==> src/rtl/fetch_sequencer_pkg.sv <==
// Shared processor-wide fetch definitions: default widths, reset address,
// and the fetch sequencer state encoding.
package fetch_sequencer_pkg;

   localparam int FETCH_AWIDTH     = 6;
   localparam int FETCH_RWIDTH     = 32;
   localparam int FETCH_RESET_ADDR = 0;

   typedef enum logic [1:0] {
      S_IDLE  = 2'd0,
      S_FETCH = 2'd1,
      S_HOLD  = 2'd2,
      S_DRAIN = 2'd3
   } fetch_state_e;

endpackage

==> src/rtl/fetch_pc_reg.sv <==
// Program counter register with redirect load, increment, and hold.
// Load wins over increment; pc_next exposes the value being registered.
module fetch_pc_reg
   import fetch_sequencer_pkg::*;
#(
   parameter int AWIDTH     = FETCH_AWIDTH,
   parameter int RESET_ADDR = FETCH_RESET_ADDR
) (
   input  logic              clk,
   input  logic              rst_n,
   input  logic              load,
   input  logic [AWIDTH-1:0] load_addr,
   input  logic              incr,
   output logic [AWIDTH-1:0] pc_next,
   output logic [AWIDTH-1:0] pc
);

   logic [AWIDTH-1:0] pc_d;
   logic [AWIDTH-1:0] pc_q;

   always_comb begin
      pc_d = pc_q;
      if (load) begin
         pc_d = load_addr;
      end else if (incr) begin
         pc_d = pc_q + AWIDTH'(1);
      end
   end

   always_ff @(posedge clk or negedge rst_n) begin
      if (!rst_n) begin
         pc_q <= AWIDTH'(RESET_ADDR);
      end else begin
         pc_q <= pc_d;
      end
   end

   assign pc_next = pc_d;
   assign pc      = pc_q;

endmodule

==> src/rtl/fetch_sequencer.sv <==
// Instruction fetch sequencer: owns the PC, issues req/ack memory reads and
// hands fetched words to decode over valid/ready, with run control and redirects.
//
//   state   | meaning
//   --------+-----------------------------------------------------------
//   S_IDLE  | no request outstanding, waiting for run
//   S_FETCH | imem_req high at imem_addr == pc, waiting for ack
//   S_HOLD  | inst_valid high, waiting for decode to accept
//   S_DRAIN | redirected while a read was outstanding; finish and drop it
module fetch_sequencer
   import fetch_sequencer_pkg::*;
#(
   parameter int AWIDTH     = FETCH_AWIDTH,
   parameter int RWIDTH     = FETCH_RWIDTH,
   parameter int RESET_ADDR = FETCH_RESET_ADDR
) (
   input  logic              clk,
   input  logic              rst_n,
   input  logic              run,
   input  logic              redirect_valid,
   input  logic [AWIDTH-1:0] redirect_addr,
   output logic              imem_req,
   output logic [AWIDTH-1:0] imem_addr,
   input  logic              imem_ack,
   input  logic [RWIDTH-1:0] imem_rdata,
   output logic              inst_valid,
   output logic [RWIDTH-1:0] inst_data,
   output logic [AWIDTH-1:0] inst_pc,
   input  logic              inst_ready,
   output logic [AWIDTH-1:0] pc
);

   fetch_state_e      state_d, state_q;
   logic              imem_req_d, imem_req_q;
   logic [AWIDTH-1:0] imem_addr_d, imem_addr_q;
   logic              inst_valid_d, inst_valid_q;
   logic [RWIDTH-1:0] inst_data_d, inst_data_q;
   logic [AWIDTH-1:0] inst_pc_d, inst_pc_q;

   logic              pc_incr;
   logic [AWIDTH-1:0] pc_next;
   logic              mem_xfer;
   logic              dec_xfer;

   fetch_pc_reg #(
      .AWIDTH     (AWIDTH),
      .RESET_ADDR (RESET_ADDR)
   ) u_pc_reg (
      .clk       (clk),
      .rst_n     (rst_n),
      .load      (redirect_valid),
      .load_addr (redirect_addr),
      .incr      (pc_incr),
      .pc_next   (pc_next),
      .pc        (pc)
   );

   assign mem_xfer = imem_req_q & imem_ack;
   assign dec_xfer = inst_valid_q & inst_ready;

   always_comb begin
      state_d      = state_q;
      imem_req_d   = imem_req_q;
      inst_valid_d = inst_valid_q;
      inst_data_d  = inst_data_q;
      inst_pc_d    = inst_pc_q;
      pc_incr      = 1'b0;

      case (state_q)
         S_IDLE: begin
            if (!redirect_valid && run) begin
               state_d    = S_FETCH;
               imem_req_d = 1'b1;
            end
         end
         S_FETCH: begin
            if (redirect_valid) begin
               if (mem_xfer) begin
                  state_d    = run ? S_FETCH : S_IDLE;
                  imem_req_d = run;
               end else begin
                  state_d = S_DRAIN;
               end
            end else if (mem_xfer) begin
               state_d      = S_HOLD;
               imem_req_d   = 1'b0;
               inst_valid_d = 1'b1;
               inst_data_d  = imem_rdata;
               inst_pc_d    = pc;
               pc_incr      = 1'b1;
            end
         end
         S_HOLD: begin
            if (redirect_valid || dec_xfer) begin
               inst_valid_d = 1'b0;
               state_d      = run ? S_FETCH : S_IDLE;
               imem_req_d   = run;
            end
         end
         S_DRAIN: begin
            if (mem_xfer) begin
               state_d    = run ? S_FETCH : S_IDLE;
               imem_req_d = run;
            end
         end
         default: begin
            state_d      = S_IDLE;
            imem_req_d   = 1'b0;
            inst_valid_d = 1'b0;
         end
      endcase

      // The drained read keeps its original address; otherwise track the PC.
      imem_addr_d = (state_d == S_DRAIN) ? imem_addr_q : pc_next;
   end

   always_ff @(posedge clk or negedge rst_n) begin
      if (!rst_n) begin
         state_q      <= S_IDLE;
         imem_req_q   <= 1'b0;
         imem_addr_q  <= AWIDTH'(RESET_ADDR);
         inst_valid_q <= 1'b0;
         inst_data_q  <= '0;
         inst_pc_q    <= '0;
      end else begin
         state_q      <= state_d;
         imem_req_q   <= imem_req_d;
         imem_addr_q  <= imem_addr_d;
         inst_valid_q <= inst_valid_d;
         inst_data_q  <= inst_data_d;
         inst_pc_q    <= inst_pc_d;
      end
   end

   assign imem_req   = imem_req_q;
   assign imem_addr  = imem_addr_q;
   assign inst_valid = inst_valid_q;
   assign inst_data  = inst_data_q;
   assign inst_pc    = inst_pc_q;

endmodule

==> config.mk <==
export PLATFORM = ihp-sg13g2
export DESIGN_NAME = fetch_sequencer
export DESIGN_NICKNAME = d
export VERILOG_FILES = /design/src/rtl/fetch_sequencer_pkg.sv /design/src/rtl/fetch_pc_reg.sv /design/src/rtl/fetch_sequencer.sv
export SDC_FILE = /design/constraint.sdc
export NUM_CORES = 1
export LEC_CHECK = 0
export BUFFER_PORTS_ARGS = -buffer_cell sg13g2_buf_2
export CORE_MARGIN = 17
export CORE_UTILIZATION = 50
export DETAILED_ROUTE_END_ITERATION = 10
export PLACE_DENSITY = 0.88
export SKIP_CTS_REPAIR_TIMING = 1
export SLEW_MARGIN = 20
export SYNTH_ARGS = -nofsm -noshare
export SYNTH_HDL_FRONTEND = slang
export SYNTH_SLANG_ARGS = --single-unit
==> constraint.sdc <==
create_clock -name clk -period 1.3 [get_ports clk]
set_input_delay 0.13 -clock clk [delete_from_list [all_inputs] [get_ports clk]]
set_output_delay 0.13 -clock clk [all_outputs]
set_load 0.02 [all_outputs]
==> results of run 1 <==
[final timing paths]
check,from,endpoint,slack [ns],cells past startpoint
setup / recovery,imem_req$_DFFE_PN0P_,inst_data[26]$_DFFE_PN0P_,0.11,4
hold / removal,redirect_addr[0],u_pc_reg.pc[0]$_DFF_PN0_,0.07,3
setup reg to reg,imem_req$_DFFE_PN0P_,inst_data[26]$_DFFE_PN0P_,0.11,4
hold reg to reg,inst_pc[4]$_DFFE_PN0P_,inst_pc[4]$_DFFE_PN0P_,0.29,2
max in group asynchronous,rst_n,inst_data[3]$_DFFE_PN0P_,0.71,3
min in group asynchronous,rst_n,inst_pc[0]$_DFFE_PN0P_,0.13,1
[layer usage]
layer / share of wire [%] / GRT usage, %
Metal5: 0 / 0
Metal4: 2.3 / 0.119
Metal3: 46 / 11.9
Metal2: 51 / 19.4
[registers in the layout (all words and copies together) (netlist names)]
name	cells
state_q	2
inst_pc	6
imem_addr	6
u_pc_reg.pc	6
inst_data	32
imem_req	1
inst_valid	1
[power by group through the flow]
stage	logic [W]	clock network (W)	registers, W
2_1_floorplan	0.000801	0	0.00391
3_3_place_gp	0.00185	0	0.00356
3_5_place_dp	0.00190	0	0.00357
4_1_cts	0.00191	0.000609	0.00355
5_1_grt	0.00204	0.000667	0.00362
6_report	0.00189	0.000606	0.00355
[layout make-up]
type / instances / area [µm²] / area share [%]
multi-input combinational: 114 / 1440 / 27.2
clock buffer: 9 / 131 / 2.47
sequential: 54 / 2650 / 50.0
clock inverter: 2 / 10.9 / 0.206
inverter: 7 / 38.1 / 0.720
timing repair buffer: 117 / 1030 / 19.5
[cells in the mapped netlist (all sizes together)]
| library cell | instances | share of area [%] |
|---|---|---|
| dfrbpq | 54 | 61 |
| mux2 | 39 | 16 |
| buf | 11 | 4.3 |
| nand2 | 11 | 1.9 |
| nor2 | 11 | 1.9 |
| o21ai | 11 | 2.3 |
| a21oi | 7 | 1.5 |
| inv | 7 | 0.88 |
| nand2b | 5 | 1.2 |
| a221oi | 4 | 1.3 |
| a22oi | 4 | 1.0 |
| nor2b | 4 | 0.93 |
| nor3 | 4 | 0.84 |
| nand3 | 3 | 0.63 |
| nand4 | 3 | 0.76 |
| or4 | 2 | 0.67 |
| xnor2 | 2 | 0.67 |
| and2 | 1 | 0.21 |
| nand3b | 1 | 0.29 |
| nor4 | 1 | 0.51 |
| xor2 | 1 | 0.34 |
[cell families (layout without fill, tap and decap cells)]
group	count (synthesis)	count (layout)	synth area share, %
mux	39	39	16.4
simple gates	46	46	9.82
xor+xnor	3	3	1.01
flops	54	54	61.4
buf+inv	18	135	5.18
compound gates	26	26	6.15
[per-stage QoR]
stage	area, µm²	setup slack (ns)	std cells	hold WS [ns]
after floorplan	4310	0.287	186	0.227
after global placement	5150	0.214	292	0.271
after detailed placement	5150	0.109	292	0.280
after CTS	5290	0.0684	303	0.0675
after global routing	5290	0.0144	303	0.0555
final	5290	0.113	303	0.0695
[worst max-delay path: cells and delay by family, from the launching register on]
kind                   cells  cell delay (ns)
muxes                      1             0.18
buffers and inverters      1             0.22
and+or+nand+nor            2             0.42
DFF                        1             0.26
==> metrics list, run 1 <==
- The run finished with clean final reports.
- Number of global-route vias before repair: around 1.9k
- Clock tree synthesis inserted a total of 9 buffers.
- The clock reaches the later pin of the worst-skew pair after around 0.24 ns.
- Avg WL per Cell: 28.7 µm
* Area grow syn2layout: 22.9%
- In this run the power spent charging and discharging nets is roughly 0.0017 W.
- Summing over every cut layer, the via total after detailed routing is around 1.8k.
- Cell Int Power: ~0.0044 W
* Pins over their slew limit: 0
* Kind of end point of the critical path: flip-flop
- End-of-flow core utilization: 63.3%
* Die footprint: approximately 16,000 µm²
* Max Freq: approximately 840 MHz
* Post-Syn Nets: 230
- Row generation in the floorplan step produced 24 rows.
* Arr. time, crit path: about 1.3 ns
- In this run the tool buffered the top-level ports with 95 buffer cells.
* Sequential cell area fraction in the yosys report: 61.4%
* Number of well-tap cells placed: 0
* Number of max-fanout violations in the final report: 0
- For this run, design rule violations remaining after detail routing come to 0.
- Half-perimeter wire length after placement: around 7 mm
- Total power: 0.00605 W
- For this configuration, the core starts out at a cell density of 51.5%.
- Critical path fanouts, max: 8
- Detailed-route wire length: between 8 and 9 mm
* Most common cell after layout, fill and taps aside: sg13g2_buf_2
* Unrepaired setup endpoints after global routing: no
* Final hold viol count: 0
* Part of the total power dissipated in sequential elements: roughly three fifths
- Post-synthesis instance total: 186
- The H-tree was split into 3 levels.
- Last weighted congestion value of the routability-driven placer: between 0.5 and 0.6
- For this run the aggregate overflow at the end of global routing stands at 0.
- IR analysis of the VDD net gives a maximum drop of 7900 µV.
* Sort of element at the start of the critical path: flip-flop
- The floorplan step defined a core boundary enclosing about 8400 µm².
* Post-DR vias/cell: 5.97
- Walking the worst path, the cells encountered are nand2_2 -> or4_1 -> buf_1 -> mux2_1.
- Maximum number of pins on one net before global-route repair: 9
* Fraction of final layout cells with drive strength greater than 1: around 37%
* Post-layout net count: around 350
- Routed wl Metal3: 4.03 mm
- Antenna-violating nets left: 0
- Clock tree synthesis found a total of 54 sinks.
- For this block, the initial DRC count from the detailed router was ~140.
* Type of the setup path with the least slack: reg -> reg
* Detailed-router iteration count before antenna repair: 4
* Worst slew margin relative to its limit: between 90% and 100%
- Unique cell type count in the Yosys netlist: 27
- Leakage power total: between 200 and 250 nW
- For the pin with the worst max-slew slack, the measured transition is between 0.2 and 0.25 ns.
- Worst path slowest cell: sg13g2_or4_1
* Share of total power in combinational logic: roughly 31%
* Finish-stage setup viols: 0
- Die outline height: 127 µm
- Netlist Area Pre-Place: about 4300 µm²
* Number of antenna violations at the first check in global routing: 0
- From left edge to right edge, the die measures around 130 µm.
* GRT Total Usage: approximately 7.6%
* Antenna cell count: 0
* Global-route wire length before repair: ~13 mm
* Clock Tree Root: sg13g2_buf_4
- For this design the top-level I/O count stands at 96.
- Sum of negative setup slack: 0 ns
* Data required time at the worst endpoint: 1.42 ns
* Metal4 layer wire length in the routed design: 200 µm
- Of the total power, the share spent switching nets is a little over a quarter.
* Crit share post-route: between 90% and 100%
- Delay of the slowest cell on the worst path: ~0.28 ns
- Commonest cells after routing, fill and taps aside: 100 x sg13g2_buf_2, 54 x sg13g2_dfrbpq_1, 39 x sg13g2_mux2_1, 17 x sg13g2_buf_1
- Count of state elements after synthesis: 54
* Final critical path time including I/O delays and setup: 1.19 ns
- Fill cells in the final layout number approximately 370.
* Clock transition at the registers of the reported paths: about 0.05 ns
- In this run the deepest clock path goes through 2 buffers.
- TritonCTS built the clock tree.
- Min-delay worst type: in -> reg
* Per-instance average area after synthesis: ~23 µm²
- The tool flagged a number of max-cap violations equal to 0.
- In this run, the clock network consumes between 10% and 20% of the power.
* Power per cell area: between 1000 and 1500 nW/µm²
- Sum of routed wire segments on Metal2: between 4 and 5 mm
- For this run, the number of Yosys warnings is 1.
- Worst Skew: 0.00433 ns
Power figures use the tool's default switching activity.
==> run 2, diff against run 1 <==
--- a/config.mk
+++ b/config.mk
@@ -7,11 +7,12 @@
 export LEC_CHECK = 0
 export BUFFER_PORTS_ARGS = -buffer_cell sg13g2_buf_2
 export CORE_MARGIN = 17
-export CORE_UTILIZATION = 50
+export CORE_UTILIZATION = 53
 export DETAILED_ROUTE_END_ITERATION = 10
-export PLACE_DENSITY = 0.88
+export PLACE_DENSITY = 0.93
 export SKIP_CTS_REPAIR_TIMING = 1
 export SLEW_MARGIN = 20
 export SYNTH_ARGS = -nofsm -noshare
 export SYNTH_HDL_FRONTEND = slang
+export SYNTH_HIERARCHICAL = 1
 export SYNTH_SLANG_ARGS = --single-unit
==> constraint.sdc (replaced) <==
create_clock -name clk -period 1.5 [get_ports clk]
set_input_delay 0.15 -clock clk [delete_from_list [all_inputs] [get_ports clk]]
set_output_delay 0.15 -clock clk [all_outputs]
set_load 0.02 [all_outputs]
==> run 2 against run 1 <==
Sequential power down 14%; global-route usage about the same; hold slack better by 0.038 ns; cell area down 3.4%; sequential share of layout area up 1.8 points; clock-buffer cell count unchanged; core utilization up 7.4 points; non-clock buffer count down 3; register-to-register slack worse by 0.02 ns; area after synthesis down 5.9%; critical path type unchanged; critical endpoint is now imem_addr[3]$_DFFE_PN0N_.
==> metrics list, run 2 <==
- By area the synthesized netlist is led by sg13g2_dfrbpq_1 65%, sg13g2_mux2_1 20%, sg13g2_o21ai_1 1.6%, sg13g2_nand2_1 1.4%, sg13g2_a21o_1 1.3%.
* Kind of end point of the critical path: flip-flop
- Leakage power total: 168 nW (-29%)
* Source-to-sink clock delay at the later pin of the worst-skew pair: 0.23 ns (about the same)
* Most used flip-flop cell after synthesis: sg13g2_dfrbpq_1
- H-Tree Depth: 3 (unchanged)
* Clock tree from TritonCTS: built
- Max IR drop VDD: 6020 µV (-24%)
- Number of global-route vias before repair: 1,645 (-14%)
- Min-delay worst type: in -> reg
* Fraction of the mapped netlist area in compound gates: 4.48% (-1.7 points)
- Finish-stage setup viols: 0 (unchanged)
- The max-fanout violation count came to 0 (unchanged).
* Total number of clock tree sinks: 54 (unchanged)
- In the layout the commonest cells are 99 x sg13g2_buf_2, 54 x sg13g2_dfrbpq_1, 45 x sg13g2_mux2_1, 15 x sg13g2_buf_1, 9 x sg13g2_buf_4.
* Die outline height: 121 µm (-4.2%)
* I/O Pins: 96 (unchanged)
- Most used standard cells in the synthesized netlist: 54 x sg13g2_dfrbpq_1, 45 x sg13g2_mux2_1, 8 x sg13g2_nand2_1
- The count of inserted tapcells came to 0 (unchanged).
- Leading area contributor after synthesis: sg13g2_dfrbpq_1
* Netlist Area Pre-Place: 4050 µm² (-5.9%)
- Final hold viol count: 0 (unchanged)
* Power per cell area: 980 nW/µm² (-14%)
* Violation count after the first detailed-routing iteration: 114 (-17%)
* Area share of the leading cell type in the synthesized netlist: 65.3% (+3.9 points)
* Fraction of synthesized cell area in xor and xnor cells: 1.43% (+0.42 points)
- Antenna-violating nets left: 0 (unchanged)
- Compared with the post-synthesis result, the final layout area differs by 26.2%.
- The net count after synthesis was 202 (-12%).
- Maximum number of pins on one net before global-route repair: 9 (unchanged)
* Data required time at the worst endpoint: 1.62 ns (+0.20 ns)
- Maximum buffer depth of the clock tree: 2 (unchanged)
* Unique cell type count in the Yosys netlist: 23 (-15%)
* Die extent in x: 121 µm (-4.2%)
* Routed vias: 1,573 (-13%)
* Sequential cell area fraction in the yosys report: 65.3% (+3.9 points)
- Overall overflow remaining after global route: 0 (unchanged)
* Clock transition at the registers of the reported paths: 0.05 ns (about the same)
* Post-route cell area: 5110 µm² (-3.4%)
* Pins over their slew limit: 0 (unchanged)
- Yosys instantiated no cell more often than sg13g2_dfrbpq_1.
- The routability-driven placement congestion ratio was 0.513 (+1.8%).
- The simple-gate portion of the synthesized area came to 5.78% (-4.0 points).
* Run status: finished clean
* Dominant combinational cell family by area after synthesis: multiplexers
- The number of vias per cell is 5.70 (-4.5%).
* Die footprint: 14,700 µm² (-8.3%)
- The portion of netlist area occupied by mux cells was 20.2% (+3.7 points).
- The worst clock skew on the final layout was 0.00533 ns (+0.00100 ns).
* Worst-margin pin slew: 0.220 ns (-0.00768 ns)
* Max Freq: 710 MHz (-16%)
- Sort of element at the start of the critical path: flip-flop
- The first-pass GRT wire length was 12.0 mm (-9.3%).
* Most common cell after layout, fill and taps aside: sg13g2_buf_2
- The remaining design rule violation count was 0 (unchanged).
* Post-synthesis instance total: 158 (-15%)
- Detailed-router iteration count before antenna repair: 4 (unchanged)
* Clock Tree Root: sg13g2_buf_4
- The number of I/O port buffers was 95 (unchanged).
- Max-cap violation count: 0 (unchanged)
- The total power after layout was 0.00501 W (-17%).
- Type of the setup path with the least slack: reg -> reg
* Antenna cell count: 0 (unchanged)
* Number of buffers added by the clock tree synthesis step: 9 (unchanged)
- The per-instance average area after synthesis came to 25.6 µm² (+11%).
- The yosys synthesis warning count was 4 (+3).
* Flip-flop count of the largest register, all copies and words added: 32 (unchanged)
* Area of the core: 7220 µm² (-14%)
* Fraction of final layout cells with drive strength greater than 1: 39.9% (+2.6 points)
- Count of state elements after synthesis: 54 (unchanged)
- Worst slack at placement: 0.0912 ns (-0.0182 ns)
* Half-perimeter wire length after placement: 6.74 mm (-3.8%)
* Final critical path time including I/O delays and setup: 1.41 ns (+0.222 ns)
- The effective utilization at floorplan came to 56.1% (+4.6 points).
- The number of nets in the final layout is 320 (-7.8%).
- The final-layout worst hold slack was 0.108 ns (+0.0385 ns).
* Critical path fanouts, max: 6 (-2)
- GRT Total Usage: 7.62% (about the same)
- Number of antenna violations at the first check in global routing: 0 (unchanged)
- The data arrival at the endpoint of the critical path was 1.52 ns (+0.21 ns).
- Crit share post-route: 93.9% (+2.7 points)
* Setup slack of the critical path after layout: 0.0909 ns (-0.0224 ns)
- Floorplan row count: 22 (-8.3%)
- Worst slew margin relative to its limit: 91.2% (+0.31 points)
- The instance area at placement is 4960 µm² (-3.7%).
* Avg WL per Cell: 29.5 µm (+2.7%)
* Detailed-route wire length: 8.14 mm (-6.4%)
==> run 2: worst paths after layout <==
kind / depth (start not counted) / slack [ns] / to / start
max in group asynchronous: 3 / 0.85 / imem_addr[5]$_DFFE_PN0N_ / rst_n
hold / removal: 2 / 0.11 / inst_data[4]$_DFFE_PN0P_ / imem_rdata[4]
setup / recovery: 8 / 0.09 / imem_addr[3]$_DFFE_PN0N_ / state_q[1]$_DFF_PN0_
setup reg to reg: 8 / 0.09 / imem_addr[3]$_DFFE_PN0N_ / state_q[1]$_DFF_PN0_
hold reg to reg: 1 / 0.32 / inst_data[31]$_DFFE_PN0P_ / inst_data[31]$_DFFE_PN0P_
min in group asynchronous: 1 / 0.14 / imem_addr[0]$_DFFE_PN0N_ / rst_n
==> run 2: cells by family (layout without fill, tap and decap cells) <==
logic type                after synthesis  count (layout)
AOI/OAI and AO/OA                      17              17
xor gates and xnor gates                4               4
buffers and inverters                  12             130
DFF                                    54              54
muxes                                  45              45
and+or+nand+nor                        26              26
==> run 2: worst max-delay path, cell delays in order (launching register included) <==
cell and delay [ns]:
sg13g2_dfrbpq_1 0.23, sg13g2_inv_2 0.05, sg13g2_nand4_1 0.20, sg13g2_nor2_2 0.14
sg13g2_nand4_1 0.19, sg13g2_buf_2 0.14, sg13g2_xnor2_1 0.09, sg13g2_mux2_1 0.13
sg13g2_mux2_1 0.11
==> run 2: power breakdown <==
group	switching, W	total, W	internal, W
logic	0.000734	0.00146	0.000730
registers	0.000241	0.00304	0.00280
clock network	0.000287	0.000513	0.000225
==> run 2: routing by layer <==
layer	global-route usage [%]	wire length (µm)	vias up	part of all wire [%]
Metal4	0	86	0	1.1
Metal3	11.0	3450	17	42
Metal2	20.7	4610	717	57
Metal5	0	0	-	0
Metal1	-	-	839	-
==> run 2: through the flow <==
step	setup TNS, ns	util (%)	instances
6_report	0	70.8	276
2_1_floorplan	0	-	158
3_3_place_gp	0	68.6	264
4_1_cts	0	70.6	275
3_5_place_dp	0	68.6	264
5_1_grt	-0.0152	70.8	276
==> run 2: area by class of cell <==
class / count / area, µm²
multi-input combinational: 92 / 1290
inverter: 5 / 29.0
clock inverter: 2 / 10.9
sequential: 54 / 2650
fill: 322 / 2110
timing repair buffer: 114 / 1010
clock buffer: 9 / 131
==> run 3, diff against run 2 <==
--- a/config.mk
+++ b/config.mk
@@ -10,6 +10,7 @@
 export CORE_UTILIZATION = 53
 export DETAILED_ROUTE_END_ITERATION = 10
 export PLACE_DENSITY = 0.93
+export SETUP_SLACK_MARGIN = 0.15
 export SKIP_CTS_REPAIR_TIMING = 1
 export SLEW_MARGIN = 20
 export SYNTH_ARGS = -nofsm -noshare
==> run 3 against run 2 <==
Clock skew up 0.00079 ns; clock power is 8.6% higher; sequential share of layout area down 0.55 points; sequential power hardly changed; first-iteration DRC count decreased by 6.1%; cell count grew 2.2%; maximum frequency rose by 10%; cell area increased by 1.1%; non-clock buffer count increased by 1; register-to-register slack improved by 0.13 ns; setup slack gained 0.13 ns; critical path type unchanged; largest cell class unchanged; largest power group unchanged.
==> metrics list, run 3 (synthesis results as in run 2) <==
* Power per cell area: 980 nW/µm² (about the same)
- Worst-margin pin slew: 0.220 ns (-0.000198 ns)
- Finish-stage setup viols: 0 (unchanged)
- The total length of routed wires was 7.86 mm (-3.4%).
- The number of flip-flops under the largest register name is 32 (unchanged).
* Buffers added on ports: 95 (unchanged)
- Maximum number of pins on one net before global-route repair: 9 (unchanged)
- Relative to the synthesized area, the layout overhead comes to 27.6%.
- The maximum achievable frequency was 783 MHz (+10%).
- The remaining design rule violation count came to 0 (unchanged).
* Sum of negative setup slack: 0 ns (unchanged)
* Worst slew margin relative to its limit: 91.2% (about the same)
* Switching pwr: 0.00127 W (+0.64%)
- The clock share of power was 11.0% (+0.8 points).
- The required time of the critical path was 1.62 ns (about the same).
- The full die area was 14,700 µm² (unchanged).
- Setup repair after global routing left no endpoint under its margin.
- Leakage power total: 168 nW (about the same)
* Crit share post-route: 85.2% (-8.8 points)
* Sort of element at the start of the critical path: flip-flop
- Post-DR vias/cell: 5.65 (-0.82%)
* Pins over their slew limit: 0 (unchanged)
* Min-delay worst type: in -> reg
* Global-route wire length before repair: 11.6 mm (-3.8%)
- Multi-input logic area: 1290 µm² (unchanged)
- The number of violations reported at the end of detailed-routing iteration 0 was 107 (-6.1%).
- Routed wl Metal3: 3.55 mm (+3.0%)
- The clock-pin slew reported for the worst setup and hold paths after clock tree synthesis was 0.05 ns (about the same).
* End-of-flow core utilization: 71.6% (+0.80 points)
- Antenna cell count: 0 (unchanged)
- The maximum clock path buffer count was 2 (unchanged).
- The number of I/O pins came to 96 (unchanged).
- STA classifies the critical path endpoint as a flip-flop.
- Fraction of final layout cells with drive strength greater than 1: 40.8% (+0.93 points)
- Max IR drop VDD: 6050 µV (+0.50%)
* Routed vias: 1,594 (+1.3%)
* Avg WL per Cell: 27.9 µm (-5.5%)
- Source-to-sink clock delay at the later pin of the worst-skew pair: 0.23 ns (about the same)
- Post-layout net count: 321 (+0.31%)
- Total number of clock tree sinks: 54 (unchanged)
- Sum of routed wire segments on Metal2: 4.15 mm (-9.9%)
- Run status: finished clean
- Number of buffers added by the clock tree synthesis step: 9 (unchanged)
- The antenna violation net count after detailed routing came to 0 (unchanged).
- The number of global-route vias before repair is 1,680 (+2.1%).
- Worst Skew: 0.00612 ns (+0.000792 ns)
* Type of the setup path with the least slack: reg -> reg
* Half-perimeter wire length after placement: 6.46 mm (-4.1%)
- Total power: 0.00507 W (+1.0%)
* Die extent in x: 121 µm (unchanged)
- Overall overflow remaining after global route: 0 (unchanged)
- The fill cell total of the finished layout came to 301 (-6.5%).
- Starting utilization of the core area: 56.1% (unchanged)
- Count of cells along the worst register-to-register path: 8 (unchanged)
- Sequential cell area in the final layout: 2650 µm² (about the same)
* Most common cell after layout, fill and taps aside: sg13g2_buf_2
- The final-report hold violation count is 0 (unchanged).
- The worst hold path stage count is 2 (unchanged).
* Final critical path time including I/O delays and setup: 1.28 ns (-0.131 ns)
- The fraction of power consumed by sequential logic is 59.9% (-0.7 points).
- Die outline height: 121 µm (unchanged)
* Number of max-fanout violations in the final report: 0 (unchanged)
- The number of search-and-repair iterations in the first detailed-routing pass is 4 (unchanged).
- The data arrival at the endpoint of the critical path is 1.39 ns (-0.13 ns).
* Fraction of power spent switching nets: 25.1% (-0.10 points)
* Share of total power in combinational logic: 29.1% (about the same)
- Critical path fanouts, max: 6 (unchanged)
- Metal4 layer wire length in the routed design: 159 µm (+85%)
- The routability-driven placement congestion ratio is 0.518 (+0.99%).
* Number of well-tap cells placed: 0 (unchanged)
* Clock Tree Root: sg13g2_buf_4
* Setup slack of the most critical reg-to-reg path: 0.22 ns (+0.13 ns)
* H-Tree Depth: 3 (unchanged)
* Cell Int Power: 0.00379 W (+1.2%)
- Max-cap violation count: 0 (unchanged)
- Floorplan row count: 22 (unchanged)
* Area of the core: 7220 µm² (unchanged)
- GRT Total Usage: 7.27% (-0.35 points)
- Number of antenna violations at the first check in global routing: 0 (unchanged)
- Commonest cells after routing, fill and taps aside: 102 x sg13g2_buf_2, 53 x sg13g2_dfrbpq_1, 45 x sg13g2_mux2_1, 17 x sg13g2_buf_1, 10 x sg13g2_buf_4
- Clock tree from TritonCTS: built
==> run 3: metrics by stage <==
step                cell area, µm²  setup WS [ns]  hold slack (ns)  instances
finish                        5170          0.222            0.109        282
global route                  5170          0.108           0.0837        282
CTS                           5130         0.0537           0.0929        279
detailed placement            4960         0.0769            0.309        263
global placement              4960          0.169            0.308        263
floorplan                     4070          0.152            0.247        158
==> run 3: power by group through the flow <==
| stage | clock [W] | combinational, W | sequential, W |
|---|---|---|---|
| after floorplan | 0 | 0.000531 | 0.00336 |
| after global placement | 0 | 0.00145 | 0.00304 |
| after detailed placement | 0 | 0.00148 | 0.00306 |
| after CTS | 0.000576 | 0.00149 | 0.00304 |
| after global routing | 0.000619 | 0.00157 | 0.00310 |
| final | 0.000557 | 0.00147 | 0.00304 |
==> run 3: final timing paths <==
check / from / endpoint
worst max-delay path: state_q[1]$_DFF_PN0_ / imem_addr[3]$_DFFE_PN0N_
worst min-delay path: imem_rdata[10] / inst_data[10]$_DFFE_PN0P_
worst max register to register: state_q[1]$_DFF_PN0_ / imem_addr[3]$_DFFE_PN0N_
worst min register to register: inst_data[2]$_DFFE_PN0P_ / inst_data[2]$_DFFE_PN0P_
max in group asynchronous: rst_n / inst_data[15]$_DFFE_PN0P_
min in group asynchronous: rst_n / state_q[0]$_DFF_PN0_
==> run 3: critical path, cell delays in order (launching register included) <==
cell and delay (ns):
sg13g2_dfrbpq_1 0.23, sg13g2_inv_2 0.05, sg13g2_nand4_1 0.16, sg13g2_nor2_2 0.13, sg13g2_nand4_1 0.13, sg13g2_buf_4 0.12
sg13g2_xnor2_1 0.09, sg13g2_mux2_1 0.13, sg13g2_mux2_1 0.11
==> run 3: layout make-up <==
class | count | share of cell area (%)
Inverter | 5 | 0.561
Clock buffer | 14 | 3.23
Timing Repair Buffer | 115 | 19.9
Sequential cell | 54 | 51.2
Clock inverter | 2 | 0.211
Multi-Input combinational cell | 92 | 24.9
==> run 3: layer usage <==
metal	vias to the layer above	track usage (%)	share of wire, %
Metal1	845	-	-
Metal2	721	18.5	53
Metal3	28	11.4	45
Metal4	0	0	2.0
Metal5	-	0	0
